Note: the PDK is modified. The flow below ran on ASAP7 with modified .lib files, in which the cells' delays, pin capacitances and power were randomly rescaled. The results are therefore not those of the original ASAP7. The other PDK files (.lef, .gds, wire RC) are unchanged.

$ cat src/rtl/imem_loader_pkg.sv
// rtl/imem_loader_pkg.sv - shared state encodings and timing defaults for the loader
package imem_loader_pkg;

    localparam int DEFAULT_CLKS_PER_BIT = 434;

    typedef enum logic [2:0] {
        ST_IDLE,
        ST_LEN,
        ST_DATA,
        ST_WRITE,
        ST_DONE,
        ST_ERR
    } ldr_state_e;

    typedef enum logic [1:0] {
        RX_IDLE,
        RX_START,
        RX_DATA,
        RX_STOP
    } rx_state_e;

endpackage

$ cat src/rtl/imem_loader_rx.sv
// rtl/imem_loader_rx.sv - 8N1 serial byte receiver with input synchroniser
module uart_rx_byte
    import imem_loader_pkg::*;
#(
    parameter int CLKS_PER_BIT = DEFAULT_CLKS_PER_BIT
) (
    input  logic       CLOCK,
    input  logic       arst,
    input  logic       rx,
    output logic       byte_valid,
    output logic [7:0] byte_data,
    output logic       frame_err
);

    localparam int CNT_W = $clog2(CLKS_PER_BIT);
    localparam logic [CNT_W-1:0] LAST    = CNT_W'(CLKS_PER_BIT - 1);
    localparam logic [CNT_W-1:0] HALF_M1 = CNT_W'(CLKS_PER_BIT / 2 - 1);

    logic [1:0]       sync_q;
    logic             prev_q;
    logic [1:0]       warm_q, warm_d;
    rx_state_e        state_q, state_d;
    logic [CNT_W-1:0] cnt_q, cnt_d;
    logic [2:0]       bit_q, bit_d;
    logic [7:0]       shift_q, shift_d;
    logic             rx_s;

    assign rx_s      = sync_q[1];
    assign byte_data = shift_q;

    always_ff @(posedge CLOCK or posedge arst) begin
        if (arst) begin
            sync_q  <= 2'b11;
            prev_q  <= 1'b1;
            warm_q  <= 2'd0;
            state_q <= RX_IDLE;
            cnt_q   <= '0;
            bit_q   <= '0;
            shift_q <= '0;
        end else begin
            sync_q  <= {sync_q[0], rx};
            prev_q  <= sync_q[1];
            warm_q  <= warm_d;
            state_q <= state_d;
            cnt_q   <= cnt_d;
            bit_q   <= bit_d;
            shift_q <= shift_d;
        end
    end

    always_comb begin
        state_d    = state_q;
        cnt_d      = cnt_q + CNT_W'(1);
        bit_d      = bit_q;
        shift_d    = shift_q;
        byte_valid = 1'b0;
        frame_err  = 1'b0;
        // Edges only count once the synchroniser holds real line samples, so a
        // start bit already low when reset lifts is never mistaken for a new one.
        warm_d     = (warm_q == 2'd3) ? warm_q : warm_q + 2'd1;
        case (state_q)
            RX_IDLE: begin
                cnt_d = '0;
                if (warm_q == 2'd3 && prev_q && !rx_s) begin
                    state_d = RX_START;
                    cnt_d   = CNT_W'(1);
                end
            end
            RX_START: begin
                if (cnt_q == HALF_M1) begin
                    cnt_d   = '0;
                    bit_d   = '0;
                    state_d = rx_s ? RX_IDLE : RX_DATA;
                end
            end
            RX_DATA: begin
                if (cnt_q == LAST) begin
                    cnt_d   = '0;
                    shift_d = {rx_s, shift_q[7:1]};
                    bit_d   = bit_q + 3'd1;
                    if (bit_q == 3'd7) begin
                        state_d = RX_STOP;
                    end
                end
            end
            RX_STOP: begin
                if (cnt_q == LAST) begin
                    state_d    = RX_IDLE;
                    byte_valid = rx_s;
                    frame_err  = !rx_s;
                end
            end
        endcase
    end

endmodule

$ cat src/rtl/imem_loader.sv
// rtl/imem_loader.sv - serial instruction-memory loader holding the core in reset
module imem_loader
    import imem_loader_pkg::*;
#(
    parameter int WIDTH        = 32,
    parameter int ADDR_W       = 7,
    parameter int CLKS_PER_BIT = DEFAULT_CLKS_PER_BIT
) (
    input  logic              CLOCK,
    input  logic              arst,
    input  logic              uart_rx,
    input  logic              load_req,
    output logic              imem_we,
    output logic [ADDR_W-1:0] imem_addr,
    output logic [WIDTH-1:0]  imem_wdata,
    output logic              core_rst,
    output logic              busy,
    output logic              done,
    output logic              err
);

    ldr_state_e        state_q, state_d;
    logic [ADDR_W-1:0] cnt_q, cnt_d;
    logic [ADDR_W-1:0] len_q, len_d;
    logic [ADDR_W-1:0] addr_q, addr_d;
    logic [WIDTH-1:0]  wdata_q, wdata_d;
    logic [31:0]       asm_q, asm_d;
    logic [1:0]        bidx_q, bidx_d;
    logic              byte_valid, frame_err;
    logic [7:0]        byte_data;

    uart_rx_byte #(.CLKS_PER_BIT(CLKS_PER_BIT)) u_rx (
        .CLOCK      (CLOCK),
        .arst       (arst),
        .rx         (uart_rx),
        .byte_valid (byte_valid),
        .byte_data  (byte_data),
        .frame_err  (frame_err)
    );

    always_ff @(posedge CLOCK or posedge arst) begin
        if (arst) begin
            state_q <= ST_IDLE;
            cnt_q   <= '0;
            len_q   <= '0;
            addr_q  <= '0;
            wdata_q <= '0;
            asm_q   <= '0;
            bidx_q  <= '0;
        end else begin
            state_q <= state_d;
            cnt_q   <= cnt_d;
            len_q   <= len_d;
            addr_q  <= addr_d;
            wdata_q <= wdata_d;
            asm_q   <= asm_d;
            bidx_q  <= bidx_d;
        end
    end

    always_comb begin
        state_d = state_q;
        cnt_d   = cnt_q;
        len_d   = len_q;
        addr_d  = addr_q;
        wdata_d = wdata_q;
        asm_d   = asm_q;
        bidx_d  = bidx_q;
        case (state_q)
            ST_IDLE, ST_DONE, ST_ERR: begin
                if (load_req) begin
                    state_d = ST_LEN;
                    cnt_d   = '0;
                    bidx_d  = '0;
                end
            end
            ST_LEN: begin
                if (frame_err) begin
                    state_d = ST_ERR;
                end else if (byte_valid) begin
                    // A count of zero wraps to 2^ADDR_W because the counter is compared after wrapping.
                    len_d   = ADDR_W'(byte_data);
                    state_d = ST_DATA;
                end
            end
            ST_DATA: begin
                if (frame_err) begin
                    state_d = ST_ERR;
                end else if (byte_valid) begin
                    asm_d[{bidx_q, 3'b000} +: 8] = byte_data;
                    bidx_d = bidx_q + 2'd1;
                    if (bidx_q == 2'd3) begin
                        state_d = ST_WRITE;
                        addr_d  = cnt_q;
                        wdata_d = WIDTH'(asm_d);
                    end
                end
            end
            ST_WRITE: begin
                cnt_d   = cnt_q + ADDR_W'(1);
                state_d = (cnt_d == len_q) ? ST_DONE : ST_DATA;
            end
            default: state_d = ST_IDLE;
        endcase
    end

    assign imem_we    = (state_q == ST_WRITE);
    assign busy       = (state_q == ST_LEN) || (state_q == ST_DATA) || (state_q == ST_WRITE);
    assign core_rst   = busy || (state_q == ST_ERR);
    assign done       = (state_q == ST_DONE);
    assign err        = (state_q == ST_ERR);
    assign imem_addr  = addr_q;
    assign imem_wdata = wdata_q;

endmodule

$ cat config.mk
export PLATFORM = asap7
export DESIGN_NAME = imem_loader
export DESIGN_NICKNAME = d
export VERILOG_FILES = /design/src/rtl/imem_loader_pkg.sv /design/src/rtl/imem_loader_rx.sv /design/src/rtl/imem_loader.sv
export SDC_FILE = /design/constraint.sdc
export NUM_CORES = 1
export LEC_CHECK = 0
export ABC_AREA = 0
export BC_NLDM_LIB_FILES = /design/modified/asap7sc7p5t_AO_RVT_FF_nldm_211120.lib /design/modified/asap7sc7p5t_INVBUF_RVT_FF_nldm_220122.lib /design/modified/asap7sc7p5t_OA_RVT_FF_nldm_211120.lib /design/modified/asap7sc7p5t_SIMPLE_RVT_FF_nldm_211120.lib /design/modified/asap7sc7p5t_SEQ_RVT_FF_nldm_220123.lib
export BUFFER_PORTS_ARGS = -buffer_cell BUFx2_ASAP7_75t_R
export CAP_MARGIN = 20
export CORE_MARGIN = 1
export CORE_UTILIZATION = 58
export CORNER = BC
export DETAILED_ROUTE_END_ITERATION = 8
export PLACE_DENSITY = 0.87
export SYNTH_ARGS = -nofsm -noshare
export SYNTH_HDL_FRONTEND = slang
export SYNTH_SLANG_ARGS = --single-unit
$ cat constraint.sdc
# times in ps, capacitances in fF
create_clock -name CLOCK -period 520 [get_ports CLOCK]
set_clock_uncertainty 20 [all_clocks]
set_input_delay 26 -clock CLOCK [delete_from_list [all_inputs] [get_ports CLOCK]]
set_output_delay 26 -clock CLOCK [all_outputs]
set_load 5 [all_outputs]
$ cat asap7_excerpts/config.mk
# From asap7/config.mk (excerpt)
# The design's config.mk overrides what is set with ?=.
export DONT_USE_CELLS          = *x1p*_ASAP7* *xp*_ASAP7*
export DONT_USE_CELLS          += SDF* ICG*
export IO_PLACER_H             ?= M4
export IO_PLACER_V             ?= M5
export MIN_ROUTING_LAYER       ?= M2
export MIN_CLK_ROUTING_LAYER   ?= M4
export MAX_ROUTING_LAYER       ?= M7
$ cat asap7_excerpts/tech.lef
# From asap7/lef/asap7_tech_1x_201209.lef (excerpt)
LAYER M2
  TYPE ROUTING ;
  DIRECTION HORIZONTAL ;
  WIDTH 0.018 ;
  PITCH 0.045 0.036 ;
END M2
LAYER M3
  TYPE ROUTING ;
  DIRECTION VERTICAL ;
  PITCH 0.036 ;
  WIDTH 0.018 ;
END M3
LAYER M4
  TYPE ROUTING ;
  DIRECTION HORIZONTAL ;
  PITCH 0.048 ;
  WIDTH 0.024 ;
END M4
LAYER M5
  TYPE ROUTING ;
  DIRECTION VERTICAL ;
  PITCH 0.048 ;
  WIDTH 0.024 ;
END M5
LAYER M6
  TYPE ROUTING ;
  DIRECTION HORIZONTAL ;
  PITCH 0.064 ;
  WIDTH 0.032 ;
END M6
LAYER M7
  TYPE ROUTING ;
  DIRECTION VERTICAL ;
  PITCH 0.064 ;
  WIDTH 0.032 ;
  TYPE ROUTING ;
  DIRECTION VERTICAL ;
END M7
# From asap7/lef/asap7sc7p5t_28_R_1x_220121a.lef (excerpt)
SITE asap7sc7p5t
  CLASS CORE ;
  SIZE 0.054 BY 0.270 ;
END asap7sc7p5t
$ cat asap7_excerpts/setRC.tcl
# From asap7/setRC.tcl (excerpt)
# kohm/um and fF/um, for estimates until the routed wires are extracted.
set_layer_rc -layer M2 -resistance 4.62311E-02 -capacitance 1.84542E-01
set_layer_rc -layer M3 -resistance 3.63251E-02 -capacitance 1.53955E-01
set_layer_rc -layer M4 -resistance 2.03083E-02 -capacitance 1.89434E-01
set_layer_rc -layer M5 -resistance 1.93005E-02 -capacitance 1.71593E-01
set_layer_rc -layer M6 -resistance 1.18619E-02 -capacitance 1.76146E-01
set_layer_rc -layer M7 -resistance 1.25311E-02 -capacitance 1.47030E-01
set_wire_rc -signal -resistance 3.23151E-02 -capacitance 1.73323E-01
set_wire_rc -clock -resistance 5.13971E-02 -capacitance 1.44549E-01
$ cat asap7_excerpts/modified/cells.lib
/* modified .lib (not the original values) */
/* Excerpt of the modified library that the flow read. Cells: for some kinds of gate, the type with
   the most instances after synthesis of the first run. It also covers part of the worst setup path
   after synthesis of the first run. Delay tables are given for some arcs of that path, cut to the
   rows and columns near its slews and loads. Further tables are examples, with their first few
   index points only. All files have the units and conditions of the first. Other cells, attributes
   and tables are omitted. */
/* /design/modified/asap7sc7p5t_AO_RVT_FF_nldm_211120.lib (modified) */
library (asap7sc7p5t_AO_RVT_FF_nldm_211120) {
  delay_model : table_lookup;
  capacitive_load_unit (1,ff);
  leakage_power_unit : "1pW";
  time_unit : "1ps";
  voltage_unit : "1V";
  nom_voltage : 0.77;
  lu_table_template (delay_template_7x7_x1) {
    variable_1 : input_net_transition;
    variable_2 : total_output_net_capacitance;
  }
  power_lut_template (power_template_7x7_x1) {
    variable_1 : input_transition_time;
    variable_2 : total_output_net_capacitance;
  }
  cell (AOI21x1_ASAP7_75t_R) {
    area : 0.11664;
    leakage_power () {
      value : 58.9786;
    }
    pin (Y) {
      direction : output;
      function : "(!A1 * !B) + (!A2 * !B)";
      max_capacitance : 23.04;
      timing () {
        related_pin : "A1";
        timing_sense : negative_unate;
        timing_type : combinational;
        cell_rise (delay_template_7x7_x1) {
          index_1 ("5, 10, 20");
          index_2 ("0.36, 0.72, 1.44");
          values ( \
            "6.62464, 7.77485, 9.96641", \
            "7.66827, 8.94696, 11.1765", \
            "9.09613, 10.5685, 13.1971" \
          );
        }
      }
      internal_power () {
        related_pin : "B";
        when : "(!A1 * !A2)";
        rise_power (power_template_7x7_x1) {
          index_1 ("5, 10");
          index_2 ("0.36, 0.72");
          values ( \
            "0.464464, 0.471302", \
            "0.456648, 0.460441" \
          );
        }
      }
    }
    pin (A1) {
      direction : input;
      capacitance : 1.31418;
    }
    pin (A2) {
      direction : input;
      capacitance : 1.15516;
    }
    pin (B) {
      direction : input;
      capacitance : 1.31612;
    }
  }
}
/* /design/modified/asap7sc7p5t_INVBUF_RVT_FF_nldm_220122.lib (modified) */
library (asap7sc7p5t_INVBUF_RVT_FF_nldm_211120) {
  lu_table_template (delay_template_7x7_x1) {
    variable_1 : input_net_transition;
    variable_2 : total_output_net_capacitance;
  }
  cell (BUFx2_ASAP7_75t_R) {
    area : 0.0729;
    leakage_power () {
      value : 60.885;
    }
    pin (Y) {
      direction : output;
      function : "A";
      max_capacitance : 92.16;
      timing () {
        related_pin : "A";
        timing_sense : positive_unate;
        timing_type : combinational;
        cell_rise (delay_template_7x7_x1) {
          index_1 ("5, 10");
          index_2 ("1.44, 2.88");
          values ( \
            "19.1212, 22.5672", \
            "21.4187, 24.856" \
          );
        }
      }
    }
    pin (A) {
      direction : input;
      capacitance : 0.617435;
    }
  }
  cell (INVx1_ASAP7_75t_R) {
    area : 0.04374;
    leakage_power () {
      value : 28.0499;
    }
    pin (Y) {
      direction : output;
      function : "!A";
      max_capacitance : 46.08;
      timing () {
        related_pin : "A";
        timing_sense : negative_unate;
        timing_type : combinational;
        cell_rise (delay_template_7x7_x1) {
          index_1 ("5, 10, 20");
          index_2 ("0.72, 1.44, 2.88");
          values ( \
            "7.36173, 10.1609, 15.6422", \
            "9.45669, 12.5445, 18.0011", \
            "12.4215, 16.5231, 22.9862" \
          );
        }
      }
    }
    pin (A) {
      direction : input;
      capacitance : 0.765762;
    }
  }
}
/* /design/modified/asap7sc7p5t_OA_RVT_FF_nldm_211120.lib (modified) */
library (asap7sc7p5t_OA_RVT_FF_nldm_211120) {
  lu_table_template (delay_template_7x7_x1) {
    variable_1 : input_net_transition;
    variable_2 : total_output_net_capacitance;
  }
  cell (OA21x2_ASAP7_75t_R) {
    area : 0.10206;
    leakage_power () {
      value : 124.313;
    }
    pin (Y) {
      direction : output;
      function : "(A1 * B) + (A2 * B)";
      max_capacitance : 92.16;
      timing () {
        related_pin : "A1";
        timing_sense : positive_unate;
        timing_type : combinational;
        cell_rise (delay_template_7x7_x1) {
          index_1 ("5, 10, 20");
          index_2 ("1.44, 2.88, 5.76");
          values ( \
            "18.6205, 21.6333, 26.7939", \
            "20.3604, 23.3739, 28.5305", \
            "23.6963, 26.6787, 31.8248" \
          );
        }
      }
    }
    pin (A1) {
      direction : input;
      capacitance : 0.630724;
    }
    pin (A2) {
      direction : input;
      capacitance : 0.66146;
    }
    pin (B) {
      direction : input;
      capacitance : 0.649047;
    }
  }
}
/* /design/modified/asap7sc7p5t_SIMPLE_RVT_FF_nldm_211120.lib (modified) */
library (asap7sc7p5t_SIMPLE_RVT_FF_nldm_250407) {
  lu_table_template (delay_template_7x7) {
    variable_1 : input_net_transition;
    variable_2 : total_output_net_capacitance;
  }
  power_lut_template (power_template_7x7) {
    variable_1 : input_transition_time;
    variable_2 : total_output_net_capacitance;
  }
  cell (AND2x2_ASAP7_75t_R) {
    area : 0.08748;
    cell_leakage_power : 70.3699;
    leakage_power () {
      value : 70.3699;
    }
    pin (Y) {
      direction : output;
      function : "(A * B)";
      max_capacitance : 92.16;
      timing () {
        related_pin : "B";
        timing_sense : positive_unate;
        timing_type : combinational;
        cell_rise (delay_template_7x7) {
          index_1 ("5, 10, 20");
          index_2 ("1.44, 2.88");
          values ( \
            "14.5526, 17.064", \
            "16.0074, 18.5079", \
            "18.674, 21.1732" \
          );
        }
      }
    }
    pin (A) {
      direction : input;
      capacitance : 0.463732;
    }
    pin (B) {
      direction : input;
      capacitance : 0.473149;
    }
  }
  cell (NAND2x1_ASAP7_75t_R) {
    area : 0.08748;
    cell_leakage_power : 61.3392;
    leakage_power () {
      value : 61.3392;
    }
    pin (Y) {
      direction : output;
      function : "(!A) + (!B)";
      max_capacitance : 46.08;
      timing () {
        related_pin : "A";
        timing_sense : negative_unate;
        timing_type : combinational;
        cell_rise (delay_template_7x7) {
          index_1 ("5, 10");
          index_2 ("0.72, 1.44, 2.88");
          values ( \
            "9.84877, 12.3916, 17.3346", \
            "11.9304, 14.4884, 19.465" \
          );
        }
      }
      internal_power () {
        related_pin : "B";
        rise_power (power_template_7x7) {
          index_1 ("5, 10, 20");
          index_2 ("0.72, 1.44, 2.88");
          values ( \
            "0.393668, 0.430406, 0.464021", \
            "0.359048, 0.390923, 0.427997", \
            "0.346809, 0.365878, 0.391459" \
          );
        }
      }
    }
    pin (A) {
      direction : input;
      capacitance : 0.787655;
    }
    pin (B) {
      direction : input;
      capacitance : 0.788801;
    }
  }
  cell (NOR2x1_ASAP7_75t_R) {
    area : 0.08748;
    cell_leakage_power : 28.4412;
    leakage_power () {
      value : 28.4412;
    }
    pin (Y) {
      direction : output;
      function : "(!A * !B)";
      max_capacitance : 46.08;
      timing () {
        related_pin : "A";
        timing_sense : negative_unate;
        timing_type : combinational;
        cell_rise (delay_template_7x7) {
          index_1 ("5, 10");
          index_2 ("0.72, 1.44, 2.88");
          values ( \
            "8.64918, 11.0573, 15.7671", \
            "10.2028, 12.6877, 17.4211" \
          );
        }
      }
    }
    pin (A) {
      direction : input;
      capacitance : 1.13302;
    }
    pin (B) {
      direction : input;
      capacitance : 1.14836;
    }
  }
  cell (OR2x2_ASAP7_75t_R) {
    area : 0.08748;
    pin (Y) {
      direction : output;
      function : "(A) + (B)";
      max_capacitance : 92.16;
      timing () {
        related_pin : "B";
        timing_sense : positive_unate;
        timing_type : combinational;
        cell_fall (delay_template_7x7) {
          index_1 ("20, 40");
          index_2 ("1.44, 2.88");
          values ( \
            "34.2291, 38.2516", \
            "41.8371, 46.0063" \
          );
        }
      }
    }
    pin (A) {
      direction : input;
      capacitance : 0.419107;
    }
    pin (B) {
      direction : input;
      capacitance : 0.417591;
    }
  }
  cell (OR3x1_ASAP7_75t_R) {
    area : 0.08748;
    cell_leakage_power : 43.684;
    leakage_power () {
      value : 43.684;
    }
    pin (Y) {
      direction : output;
      function : "(A) + (B) + (C)";
      max_capacitance : 46.08;
      timing () {
        related_pin : "A";
        timing_sense : positive_unate;
        timing_type : combinational;
        cell_fall (delay_template_7x7) {
          index_1 ("20, 40, 80");
          index_2 ("0.72, 1.44, 2.88");
          values ( \
            "36.4303, 40.6423, 47.671", \
            "43.7798, 48.1346, 55.3443", \
            "54.7072, 59.1502, 66.4112" \
          );
        }
      }
      timing () {
        related_pin : "C";
        timing_sense : positive_unate;
        timing_type : combinational;
        cell_fall (delay_template_7x7) {
          index_1 ("10, 20, 40, 80");
          index_2 ("0.72, 1.44, 2.88, 5.76");
          values ( \
            "34.0436, 38.2777, 45.3037, 57.4914", \
            "36.8531, 41.0677, 48.097, 60.2953", \
            "41.0624, 45.4161, 52.6484, 65.0191", \
            "47.6335, 52.1652, 59.6105, 72.2485" \
          );
        }
      }
    }
    pin (A) {
      direction : input;
      capacitance : 0.477197;
    }
    pin (B) {
      direction : input;
      capacitance : 0.447627;
    }
    pin (C) {
      direction : input;
      capacitance : 0.471776;
    }
  }
  cell (TIEHIx1_ASAP7_75t_R) {
    area : 0.04374;
    cell_leakage_power : 0.631338;
    leakage_power () {
      value : 0.631338;
    }
    pin (H) {
      direction : output;
      function : "1";
    }
  }
  cell (XNOR2x2_ASAP7_75t_R) {
    area : 0.16038;
    cell_leakage_power : 100.337;
    leakage_power () {
      value : 100.337;
    }
    pin (Y) {
      direction : output;
      function : "(A * B) + (!A * !B)";
      max_capacitance : 92.16;
    }
    pin (A) {
      direction : input;
      capacitance : 0.822502;
    }
    pin (B) {
      direction : input;
      capacitance : 0.770898;
    }
  }
  cell (XOR2x2_ASAP7_75t_R) {
    area : 0.16038;
    pin (Y) {
      direction : output;
      function : "(A * !B) + (!A * B)";
      max_capacitance : 92.16;
      timing () {
        related_pin : "B";
        timing_sense : non_unate;
        timing_type : combinational;
        cell_rise (delay_template_7x7) {
          index_1 ("10, 20");
          index_2 ("1.44, 2.88");
          values ( \
            "28.4392, 31.3799", \
            "31.7546, 34.6928" \
          );
        }
      }
    }
    pin (A) {
      direction : input;
      capacitance : 0.756828;
    }
    pin (B) {
      direction : input;
      capacitance : 0.822122;
    }
  }
}
/* /design/modified/asap7sc7p5t_SEQ_RVT_FF_nldm_220123.lib (modified) */
library (asap7sc7p5t_SEQ_RVT_FF_nldm_220123) {
  lu_table_template (delay_template_7x7) {
    variable_1 : input_net_transition;
    variable_2 : total_output_net_capacitance;
  }
  power_lut_template (passive_power_template_7x1) {
    variable_1 : input_transition_time;
  }
  cell (DFFASRHQNx1_ASAP7_75t_R) {
    area : 0.37908;
    leakage_power () {
      value : 135.376;
    }
    pin (QN) {
      direction : output;
      function : "IQN";
      max_capacitance : 46.08;
      timing () {
        related_pin : "CLK";
        timing_sense : non_unate;
        timing_type : rising_edge;
        cell_fall (delay_template_7x7) {
          index_1 ("5, 10, 20");
          index_2 ("1.44, 2.88, 5.76");
          values ( \
            "44.4848, 51.4323, 62.0289", \
            "46.1757, 53.124, 63.7174", \
            "49.2513, 56.209, 66.803" \
          );
        }
      }
    }
    pin (CLK) {
      direction : input;
      capacitance : 0.503152;
      internal_power () {
        when : "(!D * !RESETN * !SETN * !QN)";
        rise_power (passive_power_template_7x1) {
          index_1 ("5, 10");
          values ( \
            "0.39471, 0.388999" \
          );
        }
      }
    }
    pin (D) {
      direction : input;
      capacitance : 0.623429;
    }
    pin (RESETN) {
      direction : input;
      capacitance : 0.802909;
    }
    pin (SETN) {
      direction : input;
      capacitance : 1.16446;
    }
    ff (IQN,IQNN) {
      clear : "!SETN";
      clocked_on : "CLK";
      next_state : "!D";
      preset : "!RESETN";
    }
  }
}
The following results are with the modified .lib, not the original.
# Yosys cells after proc, flatten, opt, wreduce, memory -nomap -nowiden
# Cells that the tools add are included.
[totals]
out_inout_bits = 44
wordCells = 102
ff_bits = 117
[classes]
n_reduce_logical = 21
n_addsub = 6
shift = 2
mux = 33
eq_ne = 25
bitwise = 1
[op_table]
columns = ["operator", "n"]
rows = [
  ["32-bit bitwise mux", 1],
  ["8-bit by 7-bit variable shift with 32-bit output (first input constant)", 1],
  ["8-bit by 7-bit indexed part select with 32-bit output", 1],
  ["3-bit two-way mux", 9],
  ["9-bit one-hot mux with 3 select lines", 1],
  ["2-bit two-way mux", 9],
  ["9-bit two-way mux", 2],
  ["7-bit one-hot mux with 2 select lines", 1],
  ["3-bit one-hot mux with 4 select lines", 1],
  ["4-bit AND reduction", 3],
  ["2-bit by 1-bit inequality test with 1-bit output (second input constant)", 5],
  ["9-bit by 1-bit adder with 9-bit output (second input constant)", 1],
  ["3-bit equality test (second input constant)", 3],
  ["9-bit by 8-bit equality test with 1-bit output (second input constant)", 1],
  ["9-bit equality test (second input constant)", 1],
  ["3-bit inequality test (second input constant)", 3],
  ["3-bit AND reduction", 3],
  ["2-bit equality test (second input constant)", 4],
  ["2-bit one-hot mux with 4 select lines", 1],
  ["7-bit by 1-bit adder with 7-bit output (second input constant)", 1],
  ["7-bit equality test", 1],
  ["7-bit two-way mux", 1],
  ["5-bit negator with 7-bit output", 1],
  ["3-bit by 2-bit equality test with 1-bit output (second input constant)", 2],
  ["18 further kinds", 31],
]

# Depth between registers and ports, before layout
# Gate-level depths: netlist of the first run.
[logic_depth]
depth_word = 6
ltp_mapped = 10
mapped_depth_nobuf = 6

# By module
# Synthesis of the first run repeated with hierarchy kept, for this count alone.
[hier_totals]
hier_cells = 505
area_unflattened_um2 = 77.012
[modules_own_cells]
columns = ["module", "cells_per_inst", "instances", "area_each_um2"]
rows = [
  ["imem_loader", 379, 1, 58.218],
  ["uart_rx_byte", 126, 1, 18.794],
]

# Worst setup path after synthesis of the first run
# OpenSTA, ideal clock, no wires.
[synth_timing]
path_type = "flip-flop to flip-flop"
start = "register u_rx.cnt_q[0]"
end = "register u_rx.cnt_q[8]"
path_stages_with_launch = 7
t_required_ps = 483.9
period_less_slack_ps = 307.8
arrival_ps = 271.6
path_slack_ps = 212.2
cell_sequence = "DFFASRHQNx1 > OR3x1 > OR2x2 > OR3x1 > OR3x1 > XOR2x2 > AND2x2"
[synth_via]
elab_chain_cells = 3
word_cells_on_any_way = 6
[synth_rtl]
columns = ["item", "line_no", "text"]
rows = [
  ["start: declaration", "imem_loader_rx.sv:23", "logic [CNT_W-1:0] cnt_q, cnt_d;"],
  ["start signal: assignment", "imem_loader_rx.sv:45", "cnt_q <= cnt_d;"],
  ["9-bit by 1-bit adder with 9-bit output (tied with other cells)", "imem_loader_rx.sv:53", "cnt_d = cnt_q + CNT_W'(1);"],
  ["9-bit two-way mux, on equally long branches", "imem_loader_rx.sv:77, imem_loader_rx.sv:70", ""],
  ["9-bit one-hot mux with 3 select lines *", "imem_loader_rx.sv:61", "case (state_q)"],
  ["named net u_rx.cnt_d[8]", "imem_loader_rx.sv:23", ""],
]
# Mark *: on every way through the listed nets, which the timed path passes. The rest lies on a longest branch.
# A chain may end at the register's enable or synchronous reset.

# Final worst setup path of the first run
[layout_timing]
start = "register state_q[1]"
end = "register wdata_q[5], in the netlist imem_wdata[5]"
[layout_via]
elab_chain_cells = 2
[layout_rtl]
columns = ["item", "line_no", "text"]
rows = [
  ["start: declaration", "imem_loader.sv:22", "ldr_state_e state_q, state_d;"],
  ["start signal: assignment", "imem_loader.sv:51", "state_q <= state_d;"],
  ["3-bit by 2-bit equality test with 1-bit output", "imem_loader.sv:69", "case (state_q)"],
  ["4-bit AND reduction (no source line)", "-", ""],
  ["end signal: assignment", "imem_loader.sv:55", "wdata_q <= wdata_d;"],
  ["end: declaration", "imem_loader.sv:26", "logic [WIDTH-1:0] wdata_q, wdata_d;"],
]
# No other way between the ends.

# Cells and area after synthesis of the first run, for the excerpt's cell types
[synth_cell_usage]
columns = ["cell", "n", "area_um2"]
rows = [
  ["DFFASRHQNx1", 109, 41.320],
  ["INVx1", 65, 2.843],
  ["AOI21x1", 48, 5.599],
  ["NAND2x1", 46, 4.024],
  ["AND2x2", 44, 3.849],
  ["OA21x2", 36, 3.674],
  ["OR3x1", 15, 1.312],
  ["BUFx2", 15, 1.094],
  ["XNOR2x2", 9, 1.443],
  ["OR2x2", 7, 0.612],
  ["NOR2x1", 6, 0.525],
  ["XOR2x2", 3, 0.481],
  ["TIEHIx1", 1, 0.044],
  ["types not in the excerpt (24)", 111, 12.597],
  ["total", 515, 79.417],
]

# Cell delays on the worst setup path before layout of the first run
# OpenSTA, ideal clock, no wires.
[synth_launch]
path_type = "flip-flop to flip-flop"
launch_clock_arrival_ps = 0.0
[synth_path_arcs]
columns = ["cell", "arc", "edge_in_out", "input_transition_ps", "load_cap_fF", "arc_delay_ps"]
rows = [
  ["DFFASRHQNx1", "CLK to QN", "rise to fall", 0.0, 4.25, 54.8],
  ["OR3x1", "A to Y", "fall to fall", 36.7, 2.17, 50.5],
  ["OR2x2", "B to Y", "fall to fall", 26.8, 1.75, 37.7],
  ["OR3x1", "C to Y", "fall to fall", 15.2, 2.17, 43.3],
  ["OR3x1", "C to Y", "fall to fall", 26.3, 1.34, 41.8],
  ["XOR2x2", "B to Y", "fall to rise", 19.8, 0.47, 29.7],
  ["AND2x2", "B to Y", "rise to rise", 7.1, 0.62, 13.7],
]
[synth_path_end]
arrival_ps = 271.6
t_required_ps = 483.9
path_slack_ps = 212.2

The following results are with the modified .lib, not the original.
==> flow_metrics.env, run 1 <==
export IMPL_setup_violations_final=0
export IMPL_dp_hpwl_um=927
export IMPL_first_pass_iters=3
export IMPL_cp_endpoint="imem_wdata[5]"
export IMPL_min_period_over_period_pct=75.3
export IMPL_drc=0
export IMPL_grt_max_degree=71
export IMPL_ys_seq_area_share_pct=52.0
export IMPL_path_buf_inv=1
export IMPL_rows=43
export IMPL_slew_headroom_pct=35.6
export IMPL_avgSynthCellArea_sq_um=0.154
export IMPL_path_max_fanout=70
export IMPL_hold_class="input port to async pin"
export IMPL_stdcell_area_sq_um=89.9
export IMPL_critPathSlowestCell="AND3x2"
export IMPL_finalHoldViolCount=0
export IMPL_r2r_end="imem_wdata[5]"
export IMPL_gp_congestion=0.538
export IMPL_slew_viol_final=0
export IMPL_dieHeight_um=13.7
export IMPL_netlist_area_sq_um=79.4
export IMPL_vias_per_cell=6.52
export IMPL_fmax_mhz=2560
export IMPL_routed_via_count=4897
export IMPL_min_period_ps=391
export IMPL_rsz0062_at_grt="false"
export IMPL_peakVddDrop_mv=2.80
export IMPL_cp_end_kind="flop"
export IMPL_r2r_start="state_q[1]"
export IMPL_clkTransAtPathRegs_ps=34
export IMPL_placed_cell_area_sq_um=86.6
export IMPL_synthToLayoutAreaGrowth_pct=13.1
export IMPL_ys_warn_count=1
export IMPL_path_depth=5
export IMPL_arrival_ps=434
export IMPL_drive_above_1_share_pct=29.5
export IMPL_cts_buffers=9
export IMPL_cp_startpoint="state_q[1]"
export IMPL_start_util_pct=58.6
export IMPL_clock_latency_ps=78
export IMPL_ys_ff_latch=109
export IMPL_required_ps=562
export IMPL_postCtsSetupBuffers=0
export IMPL_syn_inst=515
export IMPL_hold_ws_ps=6.42
export IMPL_cts_tree="done"
export IMPL_grt_pass1_wl_um=2160
export IMPL_wl_per_cell_um=1.69
export IMPL_final_nets=664
export IMPL_ios=48
export IMPL_cts_max_level=3
export IMPL_path_delay_family="simple AND/OR/NAND/NOR gates"
export IMPL_tns_ps=0
export IMPL_drt_iter0_markers=145
export IMPL_reg2reg_depth=5
export IMPL_start_kind="flop"
export IMPL_cts_sinks=109
export IMPL_overflow=0
export IMPL_setup_ws_ps=129
export IMPL_fill_cells=662
export IMPL_wl_um=1270
export IMPL_status="completed"
export IMPL_grt_pass1_vias=4691
export IMPL_ctsResizeCount=0
export IMPL_slowest_delay_ps=95
export IMPL_reg2reg_slack_ps=129
export IMPL_power_density_nw_per_um2=6120
export IMPL_grt_use_total_pct=8.64
export IMPL_diodes=0
export IMPL_root_buffer="BUFx4"
export IMPL_pre_cts_ws_ps=151
export IMPL_cts_max_path_buffers=2
export IMPL_die_w_um=13.7
export IMPL_critPathKind="flop to flop"
export IMPL_cap_violations=0
export IMPL_numPortBuffers=47
export IMPL_synth_distinct_cells=37
export IMPL_die_area_sq_um=188
export IMPL_crit_chain="INVx1 -> AND3x1 -> AND4x1 -> AND3x2 -> OA21x2"
export IMPL_worstMarginPinSlew_ps=206
export IMPL_coreArea_sq_um=135
export IMPL_ant_nets=0
export IMPL_p_leak_nw=36.6
## per-stage QoR
stage               power [mW]  utilization (%)  cells
floorplan                0.316                -    623
global placement         0.321             63.9    726
detailed placement       0.323             63.9    726
CTS                      0.551             66.4    751
global route             0.566             66.4    751
finish                   0.550             66.4    751
## state kept, by name (all words and copies together), names as in the netlist
name and count:
len_q 7, u_rx.warm_q 2, bidx_q 2, u_rx.prev_q 1
state_q 3, u_rx.sync_q 2, u_rx.bit_q 3, u_rx.cnt_q 9
u_rx.state_q 2, imem_wdata 32, u_rx.byte_data 8, asm_q 24
cnt_q 7, imem_addr 7
## Yosys cell counts, drive strengths merged
cell	instances	area, sq um
INV	69	3.12
AND2	52	5.02
AO221	1	0.146
AND5	2	0.233
XOR2	3	0.481
AO32	4	0.467
NAND2	46	4.02
OR5	2	0.233
OAI21	9	1.05
AND3	26	2.29
AOI21	48	5.60
NOR3	2	0.321
NOR2	6	0.525
AOI22	1	0.146
AO21	13	1.14
OR3	15	1.31
AND4	7	0.714
OR4	3	0.306
OA211	7	0.816
XNOR2	9	1.44
OA21	36	3.67
BUF	33	3.78
OR2	7	0.612
OAI22	1	0.146
NAND3	2	0.321
OA22	1	0.146
TIEHI	1	0.0437
DFFASRHQN	109	41.3
## cells by family (layout without fill, tap and decap cells)
group | Yosys count | in the layout | share of synthesized area, %
buffers and inverters | 102 | 144 | 8.68
AOI/OAI and AO/OA | 121 | 121 | 16.8
xor gates and xnor gates | 12 | 12 | 2.42
DFF | 109 | 109 | 52.0
and+or+nand+nor | 170 | 170 | 20.0
other | 1 | 109 | 0.0551
## final cells by class
| type | instances | area, sq um | share of cell area [%] |
|---|---|---|---|
| clock buffer | 15 | 2.55 | 2.84 |
| multi-input combinational | 303 | 31.2 | 34.7 |
| timing repair buffer | 59 | 4.34 | 4.84 |
| clock inverter | 1 | 0.0583 | 0.0649 |
| tie | 109 | 4.77 | 5.31 |
| tap | 86 | 2.51 | 2.79 |
| inverter | 69 | 3.15 | 3.50 |
| sequential | 109 | 41.3 | 46.0 |
## power by group
| group | leakage (nW) | total (mW) | internal [mW] | switching (mW) |
|---|---|---|---|---|
| clock network | 1.63 | 0.232 | 0.127 | 0.106 |
| logic | 27.0 | 0.0641 | 0.0346 | 0.0295 |
| registers | 7.93 | 0.253 | 0.239 | 0.0146 |
## what timing repair did
item | 4_1_cts | 5_1_grt
endpoints found under the setup margin | 0 | 0
hold buffers | 9 | 0
hold endpoints to repair | 59 | 0
## routing by layer
metal	wire, um	vias to the layer above	GRT usage, %
M7	0	-	0
M6	0	0	0
M5	34	0	2.87
M4	95	45	1.69
M3	682	248	18.7
M2	458	2760	18.9
M1	-	1844	-
## worst reg2reg max path: cells and delay by family (launching register included)
| kind | cells | stage delay (ps) |
|---|---|---|
| buffers and inverters | 1 | 45 |
| AO/OA/AOI/OAI | 1 | 65 |
| flip-flops | 1 | 82 |
| AND/OR/NAND/NOR | 3 | 164 |
## worst min-delay path by stage
stage | endpoint | start | slack, ps | cells past startpoint
finish | asm_q[1] | arst | 6 | 4
global route | state_q[2] | load_req | 5 | 6
CTS | state_q[2] | load_req | 5 | 6
detailed placement | u_rx.sync_q[0] | uart_rx | 12 | 1
global placement | u_rx.sync_q[0] | uart_rx | 12 | 1
floorplan | u_rx.sync_q[0] | uart_rx | -5 | 0
## placed cells by master (no fill, tap or decap), types with 3 or more instances in the layout
master,instances
OR4x1,3
AND2x4,8
INVx1,64
OAI21x1,9
XNOR2x2,9
BUFx16f,4
BUFx2,56
BUFx3,3
AO32x1,4
OR3x1,15
DFFASRHQNx1,109
AND3x1,25
TIEHIx1,109
BUFx4,9
NAND2x1,46
OA21x2,36
AND4x1,7
XOR2x2,3
AND2x2,44
OR2x2,7
OA211x2,7
NOR2x1,6
INVx2,3
AOI21x1,48
AO21x1,13
No activity file was read; power rests on OpenSTA's default activity.
==> run 2, diff against run 1 <==
Clock period 520 ps to 410 ps, I/O delays scaled along.
The following results are with the modified .lib, not the original.
==> run 2 against run 1 <==
  * Setup slack lost 99 ps
  * Via count grew 1.1%
  * Global-route usage is essentially flat
  * Critical path type is now flop to output pin
  * Critical endpoint is now imem_we
  * Largest power group unchanged
==> flow_metrics.env, run 2 (same netlist as run 1, synthesis figures left out) <==
export IMPL_worstHoldStart="load_req"
export IMPL_die_area_sq_um=188
export IMPL_first_pass_iters=3
export IMPL_r2r_start="u_rx.state_q[0]"
export IMPL_grt_use_total_pct=8.64
export IMPL_cp_end_kind="output pin"
export IMPL_cts_sinks=109
export IMPL_drive_above_1_share_pct=30.1
export IMPL_ctsHoldBuffers=12
export IMPL_ctsResizeCount=0
export IMPL_clkTransAtPathRegs_ps=33
export IMPL_r2r_end="imem_wdata[20]"
export IMPL_final_nets=670
export IMPL_tns_ps=0
export IMPL_synthToLayoutAreaGrowth_pct=13.9
export IMPL_setup_ws_ps=30.1
export IMPL_wl_um=1270
export IMPL_dp_hpwl_um=943
export IMPL_root_buffer="BUFx4"
export IMPL_slew_headroom_pct=49.2
export IMPL_cts_max_level=3
export IMPL_hold_class="input port to flop"
export IMPL_ios=48
export IMPL_final_util_pct=66.8
export IMPL_wl_per_cell_um=1.68
export IMPL_cap_violations=0
export IMPL_diodes=0
export IMPL_path_max_fanout=9
export IMPL_peakVddDrop_mv=4.01
export IMPL_grt_pass1_wl_um=2170
export IMPL_min_period_over_period_pct=92.7
export IMPL_overflow=0
export IMPL_fmax_mhz=2630
export IMPL_ant_nets=0
export IMPL_reg2reg_slack_ps=68
export IMPL_slowest_delay_ps=84
export IMPL_die_w_um=13.7
export IMPL_cts_max_path_buffers=2
export IMPL_place_inst=729
export IMPL_cts_tree="done"
export IMPL_start_kind="flop"
export IMPL_critPathSlowestCell="OR3x1"
export IMPL_postCtsSetupBuffers=0
export IMPL_critPathKind="flop to output pin"
export IMPL_status="completed"
export IMPL_reg2reg_depth=6
export IMPL_slew_viol_final=0
export IMPL_routed_via_count=4950
export IMPL_arrival_ps=339
export IMPL_finalHoldViolCount=0
export IMPL_grt_pass1_vias=4614
export IMPL_final_cells=757
export IMPL_hold_depth=6
export IMPL_cts_buffers=9
export IMPL_rsz0062_at_grt="false"
export IMPL_min_to="bidx_q[1]"
export IMPL_drc=0
export IMPL_worstMarginPinSlew_ps=163
export IMPL_layout_common_cells="DFFASRHQNx1, TIEHIx1, INVx1"
export IMPL_clock_latency_ps=80
export IMPL_rows=43
export IMPL_min_period_ps=380
export IMPL_drt_iter0_markers=153
export IMPL_grt_max_degree=52
export IMPL_start_util_pct=58.6
export IMPL_dieHeight_um=13.7
export IMPL_setup_violations_final=0
export IMPL_fill_cells=636
export IMPL_gp_congestion=0.549
export IMPL_numPortBuffers=47
export IMPL_required_ps=370
export IMPL_coreArea_sq_um=135
export IMPL_vias_per_cell=6.54
export IMPL_p_leak_nw=37.1
export IMPL_crit_chain="INVx2 -> OR3x1 -> INVx4 -> BUFx2"
export IMPL_largest_reg_flops=32
export IMPL_hold_ws_ps=12.4
export IMPL_pre_cts_ws_ps=82.0
export IMPL_power_density_nw_per_um2=7710
==> run 2: changes by cell type in the layout (fill, tap and decap cells not counted), sizes merged <==
| cell | before | now |
|---|---|---|
| BUF | 74 | 79 |
| INV | 70 | 71 |
==> run 2: area by class of cell <==
| type | instances | area, sq um | area share, % |
|---|---|---|---|
| Tap cell | 86 | 2.51 | 2.77 |
| Tie cell | 109 | 4.77 | 5.27 |
| Clock inverter | 2 | 0.190 | 0.210 |
| Sequential cell | 109 | 41.3 | 45.7 |
| Inverter | 69 | 3.15 | 3.48 |
| Timing Repair Buffer | 65 | 5.00 | 5.53 |
| Multi-Input combinational cell | 303 | 31.2 | 34.4 |
| Clock buffer | 14 | 2.38 | 2.63 |
==> run 2: how the worst max path moves through the flow <==
stage	from	to
finish	state_q[2]	imem_we
global route	state_q[2]	imem_we
CTS	state_q[2]	imem_we
detailed placement	state_q[2]	cnt_q[6]
global placement	state_q[2]	cnt_q[6]
floorplan	u_rx.cnt_q[0]	u_rx.cnt_q[8]
==> run 2: critical path, delay by kind of cell (launching register included) <==
| kind | cells | cell delay [ps] |
|---|---|---|
| buffers and inverters | 3 | 103 |
| flip-flops | 1 | 71 |
| AND/OR/NAND/NOR | 1 | 84 |
==> run 2: power breakdown <==
group | leakage [nW] | internal [mW] | total [mW] | switching, mW
Combinational | 27.6 | 0.0443 | 0.0821 | 0.0377
Clock | 1.63 | 0.153 | 0.294 | 0.141
Sequential | 7.93 | 0.303 | 0.321 | 0.0187
Total | 37.1 | 0.500 | 0.697 | 0.197
==> run 2: metrics by stage <==
stage / power [mW] / instance area (sq um)
after floorplan: 0.400 / 84.2
after global placement: 0.407 / 87.0
after detailed placement: 0.409 / 87.0
after CTS: 0.698 / 90.5
after global routing: 0.716 / 90.5
final: 0.697 / 90.5
==> run 2: per-layer routing <==
metal	vias to the layer above	GRT usage (%)	wire (um)
M2	2782	19.4	463
M4	38	1.96	96
M5	0	2.59	28
M1	1856	-	-
M3	274	18.3	682
M7	-	0	0
M6	0	0	0
==> run 3, diff against run 2 <==
Settings changed: ABC_AREA 0 to 1.
The following results are with the modified .lib, not the original.
==> run 3 against run 2 <==
  * Register-to-register slack lost 28 ps
  * Wire length grew 11%
  * Flip-flop and latch count is the same
  * Final cell count grew 12%
  * Die area grew 2.5%
  * Critical path type is now flop to flop
==> flow_metrics.env, run 3 <==
export IMPL_arrival_ps=411
export IMPL_hold_ws_ps=12.8
export IMPL_reg2reg_slack_ps=41
export IMPL_fmax_mhz=2710
export IMPL_first_pass_iters=4
export IMPL_path_max_fanout=52
export IMPL_min_period_over_period_pct=90.1
export IMPL_die_w_um=13.9
export IMPL_slew_viol_final=0
export IMPL_wl_per_cell_um=1.66
export IMPL_yosys_most_used_dff="DFFASRHQNx1"
export IMPL_placed_cell_area_sq_um=90.7
export IMPL_stdcell_area_sq_um=93.2
export IMPL_grt_pass1_vias=5012
export IMPL_postCtsSetupBuffers=0
export IMPL_wl_m3_um=735
export IMPL_synth_top_area_share_pct=50.6
export IMPL_final_common_cell="INVx1"
export IMPL_grt_use_total_pct=9.18
export IMPL_overflow=0
export IMPL_yosysTopAreaCell="DFFASRHQNx1"
export IMPL_netlist_area_sq_um=81.7
export IMPL_setup_ws_ps=40.7
export IMPL_critPathKind="flop to flop"
export IMPL_pre_cts_ws_ps=57.6
export IMPL_ctsResizeCount=0
export IMPL_reg2reg_depth=8
export IMPL_setup_violations_final=0
export IMPL_min_period_ps=369
export IMPL_largest_reg_flops=32
export IMPL_peakVddDrop_mv=3.22
export IMPL_finalHoldViolCount=0
export IMPL_clock_latency_ps=78
export IMPL_drive_above_1_share_pct=16.5
export IMPL_root_buffer="BUFx4"
export IMPL_drt_iter0_markers=183
export IMPL_cp_end_kind="flop"
export IMPL_die_area_sq_um=192
export IMPL_slew_headroom_pct=33.5
export IMPL_ys_top_cells_by_area="DFFASRHQNx1, AO21x1, AND3x1"
export IMPL_synth_common_cells="INVx1, AO21x1, DFFASRHQNx1"
export IMPL_cts_tree="done"
export IMPL_ctsHoldBuffers=11
export IMPL_p_total_mw=0.642
export IMPL_final_util_pct=67.9
export IMPL_ys_ff_latch=109
export IMPL_ys_seq_area_share_pct=50.6
export IMPL_cts_max_path_buffers=2
export IMPL_status="completed"
export IMPL_rows=43
export IMPL_synthToLayoutAreaGrowth_pct=14.1
export IMPL_wl_um=1410
export IMPL_start_util_pct=59.5
export IMPL_avgSynthCellArea_sq_um=0.135
export IMPL_r2r_start="u_rx.cnt_q[1]"
export IMPL_routed_via_count=5495
export IMPL_start_kind="flop"
export IMPL_cts_max_level=3
export IMPL_wl_m2_um=489
export IMPL_wl_m4_um=150
export IMPL_numPortBuffers=47
export IMPL_coreArea_sq_um=137
export IMPL_ios=48
export IMPL_syn_inst=604
export IMPL_final_nets=763
export IMPL_power_density_nw_per_um2=6890
export IMPL_cap_violations=0
export IMPL_ant_nets=0
export IMPL_grt_pass1_wl_um=2330
export IMPL_topRoutingLayerUsed="M5"
export IMPL_p_leak_nw=34.4
export IMPL_place_inst=823
export IMPL_synth_async_sr_flop_share_pct=100
export IMPL_hold_class="input port to async pin"
export IMPL_layout_common_cells="INVx1, AO21x1, DFFASRHQNx1, TIEHIx1, AND3x1"
export IMPL_worstMarginPinSlew_ps=213
export IMPL_ys_warn_count=1
export IMPL_vias_per_cell=6.46
export IMPL_grt_max_degree=67
export IMPL_diodes=0
export IMPL_drc=0
export IMPL_required_ps=451
export IMPL_dp_hpwl_um=1030
export IMPL_rsz0062_at_grt="false"
export IMPL_dieHeight_um=13.9
export IMPL_gp_congestion=0.556
export IMPL_final_cells=850
export IMPL_cts_sinks=109
export IMPL_fill_cells=678
export IMPL_clkTransAtPathRegs_ps=33
export IMPL_tns_ps=0
export IMPL_synth_distinct_cells=30
export IMPL_r2r_end="imem_wdata[29]"
export IMPL_cts_buffers=9
export IMPL_yosysMostFrequentCell="INVx1"
[run 3: worst max-delay path by stage]
stage / startpoint / to / slack (ps) / cells after the start
detailed placement: u_rx.cnt_q[1] / imem_wdata[31] / 58 / 8
finish: u_rx.cnt_q[1] / imem_wdata[29] / 41 / 8
CTS: u_rx.cnt_q[1] / imem_wdata[29] / 49 / 8
floorplan: state_q[2] / core_rst / 148 / 5
global placement: u_rx.cnt_q[1] / imem_wdata[24] / 63 / 8
global route: u_rx.cnt_q[1] / imem_wdata[28] / 35 / 8
[run 3: power by group]
group | total, mW | switching [mW] | internal (mW)
Sequential | 0.304 | 0.0149 | 0.289
Clock | 0.222 | 0.129 | 0.0935
Combinational | 0.115 | 0.0639 | 0.0516
Total | 0.642 | 0.208 | 0.434
[run 3: logic make-up (layout without fill, tap and decap cells)]
logic type	after synthesis	in the layout	share of synthesized area, %
xor+xnor	13	13	2.55
compound gates	145	145	16.8
other cells	1	109	0.0535
simple gates	192	192	21.0
buf+inv	144	196	9.03
flops	109	109	50.6
[run 3: routing by layer]
metal,track usage [%],up-vias
M7,0,-
M6,0,0
M5,2.83,0
M4,2.34,47
M3,19.1,356
M2,20.9,2972
M1,-,2120
[run 3: layout make-up]
cell class,instances,area (sq um),area share [%]
sequential,109,41.3,44.3
multi-input combinational,350,33.0,35.4
inverter,117,5.19,5.57
tie,109,4.77,5.11
timing repair buffer,63,4.72,5.07
tap,86,2.51,2.69
clock buffer,13,1.56,1.67
clock inverter,3,0.190,0.203
[run 3: critical path, cell delays in order (launching register included)]
cell and delay (ps):
DFFASRHQNx1 64, INVx2 12, NOR2x1 10, AND3x2 26, AND3x1 24, AND2x4 37
NAND2x2 82, NAND2x1 32, OA21x2 23
